<file path="config.mk">
export PLATFORM = asap7
export DESIGN_NAME = delay_monitor
export DESIGN_NICKNAME = d
export VERILOG_FILES = /design/src/rtl/delay_mon_pkg.sv /design/src/rtl/delay_interval_cnt.sv /design/src/rtl/delay_monitor.sv
export SDC_FILE = /design/constraint.sdc
export NUM_CORES = 1
export LEC_CHECK = 0
export ABC_AREA = 1
export BUFFER_PORTS_ARGS = -buffer_cell BUFx2_ASAP7_75t_R
export CORE_ASPECT_RATIO = 2
export CORE_UTILIZATION = 55
export CORNER = TC
export CTS_CLUSTER_SIZE = 8
export DETAILED_ROUTE_END_ITERATION = 16
export PLACE_DENSITY = 0.76
export SLEW_MARGIN = 20
export SYNTH_ARGS = -nofsm -noshare
export SYNTH_HDL_FRONTEND = slang
export SYNTH_SLANG_ARGS = --single-unit
</file>
<file path="constraint.sdc">
# times in ps, capacitances in fF
create_clock -name clk -period 510 [get_ports clk]
set_input_delay 25.5 -clock clk [delete_from_list [all_inputs] [get_ports clk]]
set_output_delay 25.5 -clock clk [all_outputs]
set_load 2 [all_outputs]
</file>
<file path="src/rtl/delay_mon_pkg.sv">
// Shared types and default constants for the DELAY pulse monitor.
// Used by delay_interval_cnt and delay_monitor.
package delay_mon_pkg;

    typedef enum logic [1:0] {
        IDLE,
        ACQUIRE,
        LOCKED
    } state_t;

    localparam int N_DEF        = 1250;
    localparam int CBITS_DEF    = 11;
    localparam int TOL_DEF      = 2;
    localparam int LOCK_CNT_DEF = 3;

endpackage

</file>
<file path="src/rtl/delay_interval_cnt.sv">
// Saturating cycle counter between pulses, with interval decodes
// (early / good / timeout) relative to the nominal N+1 period.
module delay_interval_cnt
    import delay_mon_pkg::*;
#(
    parameter int N     = N_DEF,
    parameter int CBITS = CBITS_DEF,
    parameter int TOL   = TOL_DEF
) (
    input  logic             clk,
    input  logic             rst_n,
    input  logic             pulse,
    output logic [CBITS-1:0] cnt,
    output logic [CBITS-1:0] ivl,
    output logic             early,
    output logic             good,
    output logic             timeout
);

    localparam logic [CBITS:0]   LO = (CBITS+1)'(N + 1 - TOL);
    localparam logic [CBITS:0]   HI = (CBITS+1)'(N + 1 + TOL);
    localparam logic [CBITS-1:0] TO = CBITS'(N + TOL);

    logic [CBITS:0] ival;

    always_ff @(posedge clk or negedge rst_n) begin
        if (!rst_n) begin
            cnt <= '0;
        end else if (pulse) begin
            cnt <= '0;
        end else if (cnt != '1) begin
            cnt <= cnt + 1'b1;
        end
    end

    // One extra bit so cnt+1 at all-ones cannot wrap into the good window
    assign ival    = {1'b0, cnt} + (CBITS+1)'(1);
    assign ivl     = ival[CBITS-1:0];
    assign early   = pulse && (ival < LO);
    assign good    = pulse && (ival >= LO) && (ival <= HI);
    assign timeout = !pulse && (cnt == TO);

endmodule

</file>
<file path="src/rtl/delay_monitor.sv">
// Lock/err/late monitor for the periodic DELAY pulse.
// Define DELAY_MON_STATS_EN to add the saturating err_cnt output.
module delay_monitor
    import delay_mon_pkg::*;
#(
    parameter int N        = N_DEF,
    parameter int CBITS    = CBITS_DEF,
    parameter int TOL      = TOL_DEF,
    parameter int LOCK_CNT = LOCK_CNT_DEF
) (
    input  logic             clk,
    input  logic             rst_n,
    input  logic             sig_in,
    output logic             locked,
    output logic             err,
    output logic             late,
    output logic [CBITS-1:0] period
`ifdef DELAY_MON_STATS_EN
    ,
    output logic [15:0]      err_cnt
`endif
);

    localparam int GBITS = $clog2(LOCK_CNT + 1);
    localparam logic [GBITS-1:0] LC = GBITS'(LOCK_CNT);

    state_t             state;
    logic [GBITS-1:0]   gcnt;
    logic [GBITS-1:0]   gnext;
    logic [CBITS-1:0]   cnt;
    logic [CBITS-1:0]   ivl;
    logic               early;
    logic               good;
    logic               timeout;

    delay_interval_cnt #(
        .N     (N),
        .CBITS (CBITS),
        .TOL   (TOL)
    ) u_cnt (
        .clk     (clk),
        .rst_n   (rst_n),
        .pulse   (sig_in),
        .cnt     (cnt),
        .ivl     (ivl),
        .early   (early),
        .good    (good),
        .timeout (timeout)
    );

    assign gnext = gcnt + 1'b1;

    always_ff @(posedge clk or negedge rst_n) begin
        if (!rst_n) begin
            state  <= IDLE;
            gcnt   <= '0;
            locked <= 1'b0;
            err    <= 1'b0;
            late   <= 1'b0;
            period <= '0;
        end else begin
            err  <= 1'b0;
            late <= 1'b0;
            unique case (state)
                IDLE: begin
                    // First pulse only sets the reference point
                    if (sig_in) begin
                        state <= ACQUIRE;
                        gcnt  <= '0;
                    end
                end
                ACQUIRE: begin
                    if (good) begin
                        period <= ivl;
                        gcnt   <= gnext;
                        if (gnext == LC) begin
                            state  <= LOCKED;
                            locked <= 1'b1;
                        end
                    end else if (early) begin
                        period <= ivl;
                        gcnt   <= '0;
                    end else if (timeout) begin
                        state <= IDLE;
                        late  <= 1'b1;
                    end
                end
                LOCKED: begin
                    if (good) begin
                        period <= ivl;
                    end else if (early) begin
                        period <= ivl;
                        state  <= ACQUIRE;
                        gcnt   <= '0;
                        locked <= 1'b0;
                        err    <= 1'b1;
                    end else if (timeout) begin
                        state  <= IDLE;
                        locked <= 1'b0;
                        err    <= 1'b1;
                        late   <= 1'b1;
                    end
                end
                default: begin
                    state  <= IDLE;
                    locked <= 1'b0;
                end
            endcase
        end
    end

`ifdef DELAY_MON_STATS_EN
    always_ff @(posedge clk or negedge rst_n) begin
        if (!rst_n) begin
            err_cnt <= '0;
        end else if (err && (err_cnt != '1)) begin
            err_cnt <= err_cnt + 1'b1;
        end
    end
`endif

endmodule

</file>
# Word-level counts from Yosys, hierarchy flattened
# Cells that the tools add are included.
[classes] addsub=3 n_lt_le_gt_ge=3 eq_ne=12 n_mux=30 bitwise_logic=1 n_reduce_logical=14
[ops] cell="11-bit two-way mux" count=4
[ops] cell="2-bit two-way mux" count=11
[ops] cell="11-bit by 1-bit adder with 12-bit output, second input constant" count=1
[ops] cell="12-bit by 11-bit greater-or-equal comparator with 1-bit output, second input constant" count=1
[ops] cell="12-bit by 11-bit <= comparator with 1-bit output, second input constant" count=1
[ops] cell="12-bit by 11-bit < comparator with 1-bit output, second input constant" count=1
[ops] cell="1-bit two-way mux" count=12
[ops] cell="2-bit one-hot mux with 3 select lines" count=2
[ops] cell="11-bit by 1-bit adder with 11-bit output, second input constant" count=1
[ops] cell="11-bit equality test, second input constant" count=1
[ops] cell="11-bit != test, second input constant" count=1
[ops] cell="3-bit != test, second input constant" count=3
[ops] cell="2-bit != test, second input constant" count=4
[ops] cell="5-bit AND reduction" count=1
[ops] cell="2-bit equality test, second input constant" count=2
[ops] cell="1-bit logical AND" count=4
[ops] cell="4-bit AND reduction" count=1
[ops] cell="2-bit nonzero test" count=2
[ops] cell="1-bit one-hot mux with 3 select lines" count=1
[ops] cell="3-bit AND reduction" count=1
[ops] cell="3-bit nonzero test" count=1
[ops] cell="2-bit by 1-bit adder with 2-bit output, second input constant" count=1
[ops] cell="2-bit by 1-bit equality test with 1-bit output, second input constant" count=1
[ops] cell="2-bit zero test" count=1
[ops] cell="other kinds (4)" count=4
[word_totals] regBits=29 out_inout_bits=14 elab_cells=70

# Depth between registers and ports, before layout
# Gate-level depths: netlist of run 1.
[logic_depth] depth_word=6 mapped_depth=14 mapped_depth_nobuf=14

# By module
# A second synthesis of run 1 with hierarchy kept.
[hier_totals] hier_cells=237 area_unflattened_um2=30.458
[by_module_without_submodules] mod="delay_monitor" instances=1 cells_each=141 area_per_inst_um2=18.152 seq_area_each_um2=6.823
[by_module_without_submodules] mod="delay_interval_cnt" instances=1 cells_each=96 area_per_inst_um2=12.306 seq_area_each_um2=4.170

# Worst setup path before layout of run 1
# OpenSTA, ideal clock, no wires.
[synth_path] kind="register to register" start="register u_cnt.cnt[0]" end="register state[0]" arrival_time_ps=358.0 slack_ps=126.5 path_stages_with_launch=13 path_buffers=0 cell_sequence="DFFASRHQNx1 -> NOR2x2 -> NAND2x2 -> NOR3x1 -> XOR2x2 -> NOR2x2 -> NAND2x1 -> OAI21x1 -> AOI21x1 -> NAND2x1 -> OAI21x1 -> NOR3x1 -> AOI21x1"
[synth_between] elab_chain_cells=6 elab_cells_between_ends=19 classes_between="add/sub (1); order compare (3); eq/ne (4); mux (6); reduce/logical (5)"
[synth_rtl] item="start, declared" line_no="delay_interval_cnt.sv:13" rtl="output logic [CBITS-1:0] cnt,"
[synth_rtl] item="start signal, assigned" line_no="delay_interval_cnt.sv:32" rtl="cnt <= cnt + 1'b1;"
[synth_rtl] item="11-bit by 1-bit adder with 12-bit output or 11-bit equality test (tied branches)" line_no="delay_interval_cnt.sv:37, delay_interval_cnt.sv:41"
[synth_rtl] item="12-bit by 11-bit < comparator with 1-bit output (tied with other cells)" line_no="delay_interval_cnt.sv:39" rtl="assign early = pulse && (ival < LO);"
[synth_rtl] item="1-bit logical AND (tied with other cells)" line_no="delay_interval_cnt.sv:39"
[synth_rtl] item="2-bit two-way mux (tied with other cells)" line_no="delay_monitor.sv:91" rtl="end else if (early) begin"
[synth_rtl] item="2-bit two-way mux (tied with other cells)" line_no="delay_monitor.sv:89" rtl="if (good) begin"
[synth_rtl] item="2-bit one-hot mux with 3 select lines or 4-bit AND reduction (tied branches)"
[synth_rtl] item="end signal, assigned" line_no="delay_monitor.sv:68" rtl="state <= ACQUIRE;"
[synth_rtl] item="end signal, assigned" line_no="delay_monitor.sv:93" rtl="state <= ACQUIRE;"
[synth_rtl] item="end signal, assigned" line_no="delay_monitor.sv:98" rtl="state <= IDLE;"
[synth_rtl] item="end, declared" line_no="delay_monitor.sv:27" rtl="state_t state;"
# Parallel ways exist; a longest one is shown, timed or not. The select of a mux whose other input is x is not followed.
# A chain may end at the register's enable or synchronous reset.

# Worst setup path after layout of run 1
# Ends and elaborated chain as after synthesis.

==> flow_metrics.tcl, run 1 <==
set metrics [dict create \
    p_per_area_nw_per_um2 4230 \
    m2_usage_pct 11.3 \
    synth-main-ff-cell "DFFASRHQNx1" \
    overflow 0 \
    status "finished, final reports clean" \
    setup_ws_ps 86.7 \
    cpMaxStageDelayCell "DFFASRHQNx1" \
    place_area_sq_um 33.0 \
    fp.dieW_microns 7.13 \
    diodes 0 \
    rsz0062_at_grt "false" \
    dp_worst_setup_slack_ps 87.5 \
    slowest_delay_ps 84 \
    critPathRequiredTime_ps 543 \
    first_pass_iters 2 \
    syn_inst 223 \
    cp-start-kind "flip-flop" \
    yosysSeqAreaShare_pct 38.0 \
    postCtsResizedCells 0 \
    layout-drive-gt1-share_pct 16.8 \
    postSynthAreaPerCell_sq_um 0.130 \
    r2r_start "u_cnt.cnt[0]" \
    grtUsagem4_pct 2.18 \
    ys_ff_latch 29 \
    p_total_mw 0.144 \
    relSlewSlack_pct 57.8 \
    final-hold-violation-count 0 \
    finalSetupViolCount 0 \
    grt_usage_pct 7.82 \
    routedWlPerCell_microns 1.46 \
    clk_pin_slew_ps 30 \
    core_region_area_sq_um 50.7 \
    final.setup_skew_ps 4.74 \
    holdWs_ps 1.44 \
    clk_latency_ps 52 \
    postLayoutCellArea_sq_um 34.0 \
    initial_core_util_pct 57.0 \
    clockBufferDepth 2 \
    final_cell_mix "INVx1 (45), NOR2x1 (31), DFFASRHQNx1 (29), TIEHIx1 (29)" \
    critical_path_class "reg -> reg" \
    period_share_pct 83.0 \
    gp_congestion 0.516 \
    vias 1842 \
    use_m3_pct 20.0 \
    busiest_layer "M3" \
    htree_num_levels 2 \
    final_common_cell "INVx1" \
    path_cells "NOR2x2 -> NAND2x2 -> NOR3x1 -> XOR2x2 -> NOR2x2 -> NAND2x1 -> OAI21x1 -> AOI21x1 -> NAND2x1 -> OAI21x1 -> NOR3x1 -> AOI21x1" \
    clock_sinks 29 \
    drt_iter0_drc 24 \
    drv_slew 0 \
    worstSetupEndpointType "flip-flop" \
    detail-route-antenna-nets 0 \
    cts_tree "built" \
    final_nets 275 \
    tightest_slew_ps 135 \
    fp.dieH_microns 12.3 \
    row_count 37 \
    yosys_warnings 1 \
    worst-path-max-fanout 6 \
    placement.io_buffers 16 \
    drc 0 \
    r2r_end "state[0]" \
    ff2ff_setup_slack_ps 87 \
    vias_per_cell 5.31 \
    area_growth_pct 17.5 \
    finalSetupTns_ps 0 \
    min-delay-path-class "in -> async" \
    yosysUniqueCellTypes 28 \
    io_pins 17 \
    netlist_area_sq_um 28.9 \
    cts_made_buffers 5 \
    die-area_sq_um 87.3 \
    fmaxAchievable_mhz 2360 \
    clockRootBuffer "BUFx2" \
    wl_microns 505 \
    leakagePower_nw 24.0 \
    place_hpwl_microns 424 \
    max_cap_violations 0 \
    grt_pass1_vias 1874 \
    async_flop_share_pct 100 \
    layout_min_cycle_time_ps 423 \
    grt_start_max_net_pins 30 \
    ir_drop_mv 2.34 \
    ff2ff_path_depth 12 \
    grt_pass1_wl_microns 833 \
    critPathArrivalTime_ps 456 \
]
==> cell usage after synthesis (2+ instances only) <==
cell         instances  share of area, %
NAND3x1             10               5.5
NOR2x1              31               9.4
NAND2x1             23               7.0
DFFASRHQNx1         29                38
INVx1               45               6.8
NOR2x2               5               2.5
NOR3x1               5               2.8
XOR2x2               4               2.2
AND3x1               5               1.5
OAI21x1             15               6.1
BUFx2                2              0.50
AO21x1              21               6.4
AND2x2               3              0.91
AOI21x1             10               4.0
OR2x2                2              0.61
==> cell type report <==
type,count,area [sq um]
clock inverter,1,0.0875
sequential,29,11.0
multi-input combinational,143,15.3
inverter,46,2.04
timing repair buffer,18,1.31
fill,308,16.7
tie,29,1.27
tap,74,2.16
clock buffer,7,0.773
==> kinds of logic (layout without fill, tap and decap cells) <==
kind of cell | Yosys count | count (layout) | synth area share [%]
AO/OA/AOI/OAI | 49 | 49 | 17.8
other | 1 | 29 | 0.151
flip-flops | 29 | 29 | 38.0
AND/OR/NAND/NOR | 89 | 89 | 32.5
buffers and inverters | 50 | 72 | 8.77
XOR/XNOR | 5 | 5 | 2.77
==> worst max-delay path, delay by kind of cell (launching register included) <==
family | cells | cell delay, ps
simple gates | 7 | 181
flops | 1 | 84
compound gates | 4 | 83
xor+xnor | 1 | 52
==> metal layers <==
metal	part of all wire (%)	wire, microns	up-vias
M7	0	0	-
M3	63	318	55
M4	4.0	20	18
M6	0	0	0
M5	4.6	23	0
M2	28	142	1005
M1	-	-	764
==> timing repair <==
action                                 CTS  global route
hold buffers                             2             0
endpoints found under the hold margin   30             0
setup buffers                            0             0
==> where the power goes <==
group	switching (mW)	internal (mW)	leakage, nW
Sequential	0.00338	0.0462	4.29
Clock	0.0246	0.0272	1.06
Combinational	0.0284	0.0140	18.7
Total	0.0563	0.0874	24.0
==> through the flow <==
step,instances,utilization (%)
finish,347,67.0
global route,347,67.0
CTS,347,67.0
detailed placement,337,65.0
global placement,337,65.0
floorplan,251,-
==> sequential cells by signal, summed over array words and instances, names as in the netlist <==
name and flops:
u_cnt.cnt 11, gcnt 2, late 1, period 11, err 1, locked 1, state 2
==> worst max path at each step <==
stage,from,to
after floorplan,u_cnt.cnt[0],state[0]
after global placement,u_cnt.cnt[0],state[0]
after detailed placement,u_cnt.cnt[0],state[0]
after CTS,u_cnt.cnt[0],state[0]
after global routing,u_cnt.cnt[0],state[0]
final,u_cnt.cnt[0],state[0]
No activity file was read; power rests on OpenSTA's default activity.
==> run 2, diff against run 1 <==
--- a/config.mk
+++ b/config.mk
@@ -5,7 +5,7 @@
 export SDC_FILE = /design/constraint.sdc
 export NUM_CORES = 1
 export LEC_CHECK = 0
-export ABC_AREA = 1
+export ABC_AREA = 0
 export BUFFER_PORTS_ARGS = -buffer_cell BUFx2_ASAP7_75t_R
 export CORE_ASPECT_RATIO = 2
 export CORE_UTILIZATION = 55
==> constraint.sdc (replaced) <==
# times in ps, capacitances in fF
create_clock -name clk -period 420 [get_ports clk]
set_input_delay 21 -clock clk [delete_from_list [all_inputs] [get_ports clk]]
set_output_delay 21 -clock clk [all_outputs]
set_load 2 [all_outputs]
==> flow_metrics.tcl, run 2 <==
set metrics [dict create \
    p_switching_mw 0.0402 \
    routedWlPerCell_microns 1.33 \
    die-area_sq_um 74.9 \
    wl_microns 374 \
    top_layer_used "M5" \
    critical_path_class "reg -> reg" \
    synth_area_leaders "DFFASRHQNx1 (46%), OA21x2 (7.8%), AOI21x1 (4.9%), INVx1 (4.2%), NAND2x1 (4.1%)" \
    cts_setup_buffers 0 \
    pwr-share-clk_pct 36.7 \
    yosysSeqAreaShare_pct 46.4 \
    vias_per_cell 5.55 \
    wl_m3_microns 210 \
    synth-main-ff-cell "DFFASRHQNx1" \
    clock_sinks 29 \
    gp_congestion 0.508 \
    leakagePower_nw 20.1 \
    stdcell_count 281 \
    detail-route-antenna-nets 0 \
    layout_min_cycle_time_ps 392 \
    yosysUniqueCellTypes 31 \
    drc 0 \
    area_growth_pct 21.2 \
    p_sw_share_pct 31.4 \
    row_count 34 \
    min-delay-path-class "in -> async" \
    drv_slew 0 \
    layout-drive-gt1-share_pct 33.3 \
    yosys_warnings 1 \
    pwr-share-comb_pct 18.2 \
    critPathRequiredTime_ps 451 \
    seqPwrFrac_pct 45.1 \
    fmaxAchievable_mhz 2550 \
    period_share_pct 93.4 \
    synth_commonest_cells "DFFASRHQNx1 (29), INVx1 (23), OA21x2 (18), NAND2x1 (11), AOI21x1 (10)" \
    relSlewSlack_pct 61.8 \
    final_nets 216 \
    diodes 0 \
    initial_core_util_pct 56.2 \
    synth_top_area_share_pct 46.4 \
    worstSetupEndpointType "flip-flop" \
    clk_latency_ps 48 \
    drt_iter0_drc 29 \
    place_hpwl_microns 292 \
    wl_m2_microns 127 \
    htree_num_levels 2 \
    status "finished, final reports clean" \
    p_per_area_nw_per_um2 4470 \
    dp.cells 272 \
    final_cell_mix "DFFASRHQNx1 (29), TIEHIx1 (29), BUFx2 (24)" \
    worst-path-max-fanout 9 \
    postLayoutCellArea_sq_um 28.7 \
    io_pins 17 \
    placement.io_buffers 16 \
    synth.most_common_cell "DFFASRHQNx1" \
    netlist_area_sq_um 23.7 \
    dp_worst_setup_slack_ps 35.4 \
    final-hold-violation-count 0 \
    vias 1560 \
    ys_ff_latch 29 \
    grt_start_max_net_pins 30 \
    postSynthAreaPerCell_sq_um 0.149 \
    p_int_mw 0.0881 \
    clk_pin_slew_ps 26 \
    cp-start-kind "flip-flop" \
    finalSetupTns_ps 0 \
    grt_pass1_wl_microns 646 \
    clockRootBuffer "BUFx2" \
    max_cap_violations 0 \
    critPathArrivalTime_ps 424 \
    place_area_sq_um 27.9 \
    core_region_area_sq_um 42.1 \
    first_pass_iters 2 \
    overflow 0 \
    async_flop_share_pct 100 \
    clockBufferDepth 2 \
    yosys.area.top_type "DFFASRHQNx1" \
    fp.dieW_microns 6.64 \
    tightest_slew_ps 122 \
    top_regs "period x11, u_cnt.cnt x11" \
    final.setup_skew_ps 4.08 \
    wl_m4_microns 24 \
    cts_made_buffers 5 \
    grt_pass1_vias 1482 \
    finalSetupViolCount 0 \
    rsz0062_at_grt "false" \
    cts_tree "built" \
    setup_ws_ps 27.7 \
    grt_usage_pct 6.76 \
    ir_drop_mv 2.10 \
    fp.dieH_microns 11.3 \
    syn_inst 159 \
]
[run 2: cell count changes in the layout (fill, tap and decap cells not counted), moves of 4 or more]
cell / delta
AO21x1: -14
OA21x2: +17
NAND3x1: -9
BUFx3: +5
INVx1: -22
OR3x1: +4
NOR2x1: -25
NOR2x2: -5
NAND2x1: -12
OAI21x1: -7
NOR3x1: -5
[run 2: power groups by stage]
stage	sequential [mW]	clock, mW	combinational [mW]
after global placement	0.0595	0	0.0230
after global routing	0.0580	0.0506	0.0249
after floorplan	0.0599	0	0.0170
after CTS	0.0579	0.0486	0.0236
after detailed placement	0.0595	0	0.0232
final	0.0579	0.0471	0.0234
[run 2: layout make-up]
class	count	area, sq um
clock buffers	7	0.612
inverters	23	1.01
tie cells	29	1.27
multi-input cells	100	10.8
fillers	256	13.4
repair buffers	25	2.04
well taps	68	1.98
flip-flops and latches	29	11.0
[run 2: cells by family (layout without fill, tap and decap cells)]
group,after synthesis,count (layout),share of synthesized area (%)
buf+inv,29,55,7.82
flops,29,29,46.4
xor+xnor,7,7,4.74
compound gates,51,51,24.0
simple gates,42,42,16.9
other cells,1,29,0.185
[run 2: worst paths after layout]
check | slack, ps | depth (start not counted) | endpoint | from
min in group clk | 11 | 3 | u_cnt.cnt[2] | sig_in
worst max-delay path | 28 | 8 | period[7] | u_cnt.cnt[4]
worst min-delay path | 4 | 2 | err | rst_n
worst min register to register | 57 | 1 | period[10] | period[10]
max in group asynchronous | 386 | 2 | u_cnt.cnt[4] | rst_n
worst max register to register | 28 | 8 | period[7] | u_cnt.cnt[4]
[run 2: repair_timing]
| item | CTS | global route |
|---|---|---|
| gates resized for setup | 0 | 0 |
| hold endpoints to repair | 31 | 0 |
| hold buffers | 2 | 0 |
[run 2: metrics by stage]
| step | util, % | hold slack [ps] | power, mW |
|---|---|---|---|
| 2_1_floorplan | - | -0.163 | 0.0769 |
| 3_5_place_dp | 66.3 | 46.1 | 0.0827 |
| 5_1_grt | 68.1 | 4.77 | 0.134 |
| 6_report | 68.1 | 3.90 | 0.128 |
| 3_3_place_gp | 66.3 | 45.7 | 0.0825 |
| 4_1_cts | 68.1 | 4.07 | 0.130 |
[run 2: critical path: stages, from the launching register on]
cell,delay (ps)
DFFASRHQNx1,76
OR5x1,68
OR5x1,50
AO32x1,42
AO22x2,33
AO21x2,39
BUFx6f,29
NAND2x1,12
OA21x2,23
[run 2: metal layers]
metal / track usage (%) / vias up
M7: 0 / -
M6: 0 / 0
M5: 2.57 / 0
M4: 2.02 / 15
M3: 15.1 / 73
M2: 13.0 / 854
M1: - / 618
==> run 3, diff against run 2 <==
--- a/config.mk
+++ b/config.mk
@@ -8,11 +8,11 @@
 export ABC_AREA = 0
 export BUFFER_PORTS_ARGS = -buffer_cell BUFx2_ASAP7_75t_R
 export CORE_ASPECT_RATIO = 2
-export CORE_UTILIZATION = 55
+export CORE_UTILIZATION = 45
 export CORNER = TC
 export CTS_CLUSTER_SIZE = 8
 export DETAILED_ROUTE_END_ITERATION = 16
-export PLACE_DENSITY = 0.76
+export PLACE_DENSITY = 0.65
 export SLEW_MARGIN = 20
 export SYNTH_ARGS = -nofsm -noshare
 export SYNTH_HDL_FRONTEND = slang
==> flow_metrics.tcl, run 3 (synthesis gave the netlist of run 2 again) <==
set metrics [dict create \
    wl_m3_microns 287 \
    critPathArrivalTime_ps 439 \
    max_cap_violations 0 \
    diodes 0 \
    ff2ff_path_depth 7 \
    drc 0 \
    leakagePower_nw 20.1 \
    finalSetupViolCount 0 \
    htree_num_levels 2 \
    clockBufferDepth 2 \
    grt_start_max_net_pins 30 \
    top_regs "period x11, u_cnt.cnt x11" \
    layout_min_cycle_time_ps 406 \
    grt_pass1_vias 1538 \
    r2r_end "period[6]" \
    final-hold-violation-count 0 \
    finalSetupTns_ps 0 \
    p_per_area_nw_per_um2 4980 \
    grt_pass1_wl_microns 732 \
    final.setup_skew_ps 4.80 \
    gp_congestion 0.501 \
    clockRootBuffer "BUFx2" \
    clock_sinks 29 \
    wl_m4_microns 23 \
    die-area_sq_um 87.4 \
    drt_iter0_drc 19 \
    layout-drive-gt1-share_pct 33.0 \
    ff2ff_setup_slack_ps 14 \
    postLayoutCellArea_sq_um 28.8 \
    io_pins 17 \
    place_area_sq_um 27.8 \
    fp.dieH_microns 12.3 \
    ir_drop_mv 2.38 \
    cts_made_buffers 5 \
    dp.cells 276 \
    holdWs_ps 2.11 \
    worstSetupEndpointType "flip-flop" \
    fillers 303 \
    r2r_start "u_cnt.cnt[2]" \
    core_region_area_sq_um 50.7 \
    cts_setup_buffers 0 \
    clk_pin_slew_ps 29 \
    min-delay-path-class "in -> async" \
    stdcell_count 286 \
    relSlewSlack_pct 58.9 \
    detail-route-antenna-nets 0 \
    period_share_pct 96.7 \
    fmaxAchievable_mhz 2460 \
    grt_usage_pct 6.77 \
    vias 1593 \
    overflow 0 \
    placement.io_buffers 16 \
    clk_latency_ps 50 \
    tightest_slew_ps 131 \
    critical_path_class "reg -> reg" \
    first_pass_iters 2 \
    final_nets 214 \
    rsz0062_at_grt "false" \
    area_growth_pct 21.7 \
    setup_ws_ps 14.0 \
    row_count 37 \
    wl_microns 453 \
    worst-path-max-fanout 22 \
    place_hpwl_microns 352 \
    critPathRequiredTime_ps 453 \
    cts_tree "built" \
    cp-start-kind "flip-flop" \
    drv_slew 0 \
    initial_core_util_pct 46.7 \
    dp_worst_setup_slack_ps 22.3 \
    fp.dieW_microns 7.13 \
    routedWlPerCell_microns 1.58 \
    status "finished, final reports clean" \
    wl_m2_microns 132 \
    final_cell_mix "DFFASRHQNx1 (29), TIEHIx1 (29), BUFx2 (24)" \
    vias_per_cell 5.57 \
]
## run 3: cell count changes in the layout (fill, tap and decap cells not counted)
cell    change
BUFx6f      -2
BUFx10      +2
BUFx8       -1
## run 3: how the worst max path moves through the flow
| stage | start | endpoint | slack [ps] |
|---|---|---|---|
| 3_5_place_dp | u_cnt.cnt[2] | period[6] | 22 |
| 4_1_cts | u_cnt.cnt[2] | period[6] | 17 |
| 6_report | u_cnt.cnt[2] | period[6] | 14 |
| 3_3_place_gp | u_cnt.cnt[2] | period[1] | 29 |
| 5_1_grt | u_cnt.cnt[2] | period[5] | 7 |
| 2_1_floorplan | u_cnt.cnt[0] | gcnt[0] | 42 |
## run 3: layout make-up
type | instances | area (sq um) | area share (%)
Timing Repair Buffer | 23 | 1.75 | 6.07
Tap cell | 74 | 2.16 | 7.49
Clock buffer | 8 | 0.846 | 2.94
Tie cell | 29 | 1.27 | 4.40
Multi-Input combinational cell | 100 | 10.8 | 37.4
Inverter | 23 | 1.01 | 3.49
Sequential cell | 29 | 11.0 | 38.2
## run 3: report_power, final
part / internal, mW / switching [mW] / total [mW]
clock: 0.0342 / 0.0285 / 0.0627
combinational: 0.00918 / 0.0136 / 0.0228
sequential: 0.0557 / 0.00239 / 0.0581
## run 3: critical path, cell delays in order (launching register included)
cell and delay [ps]:
DFFASRHQNx1 83, OR5x1 68, OR5x1 52, AO32x1 42, AO22x2 32, AO21x2 56, NAND2x1 25, OA21x2 25
## run 3: metal layers
| layer | track usage (%) | share of wire [%] |
|---|---|---|
| M2 | 11.2 | 29 |
| M3 | 16.9 | 63 |
| M4 | 1.94 | 5.1 |
| M5 | 2.05 | 2.2 |
| M6 | 0 | 0 |
| M7 | 0 | 0 |
## run 3: repair_timing
item                      in CTS  in global routing
hold endpoints to repair      31                  0
hold buffers                   2                  0
gates resized for setup        0                  0
## run 3: metrics by stage
stage	util, %	power [mW]
detailed placement	54.9	0.0824
CTS	56.8	0.145
floorplan	-	0.0769
global route	56.8	0.149
finish	56.8	0.144
global placement	54.9	0.0820
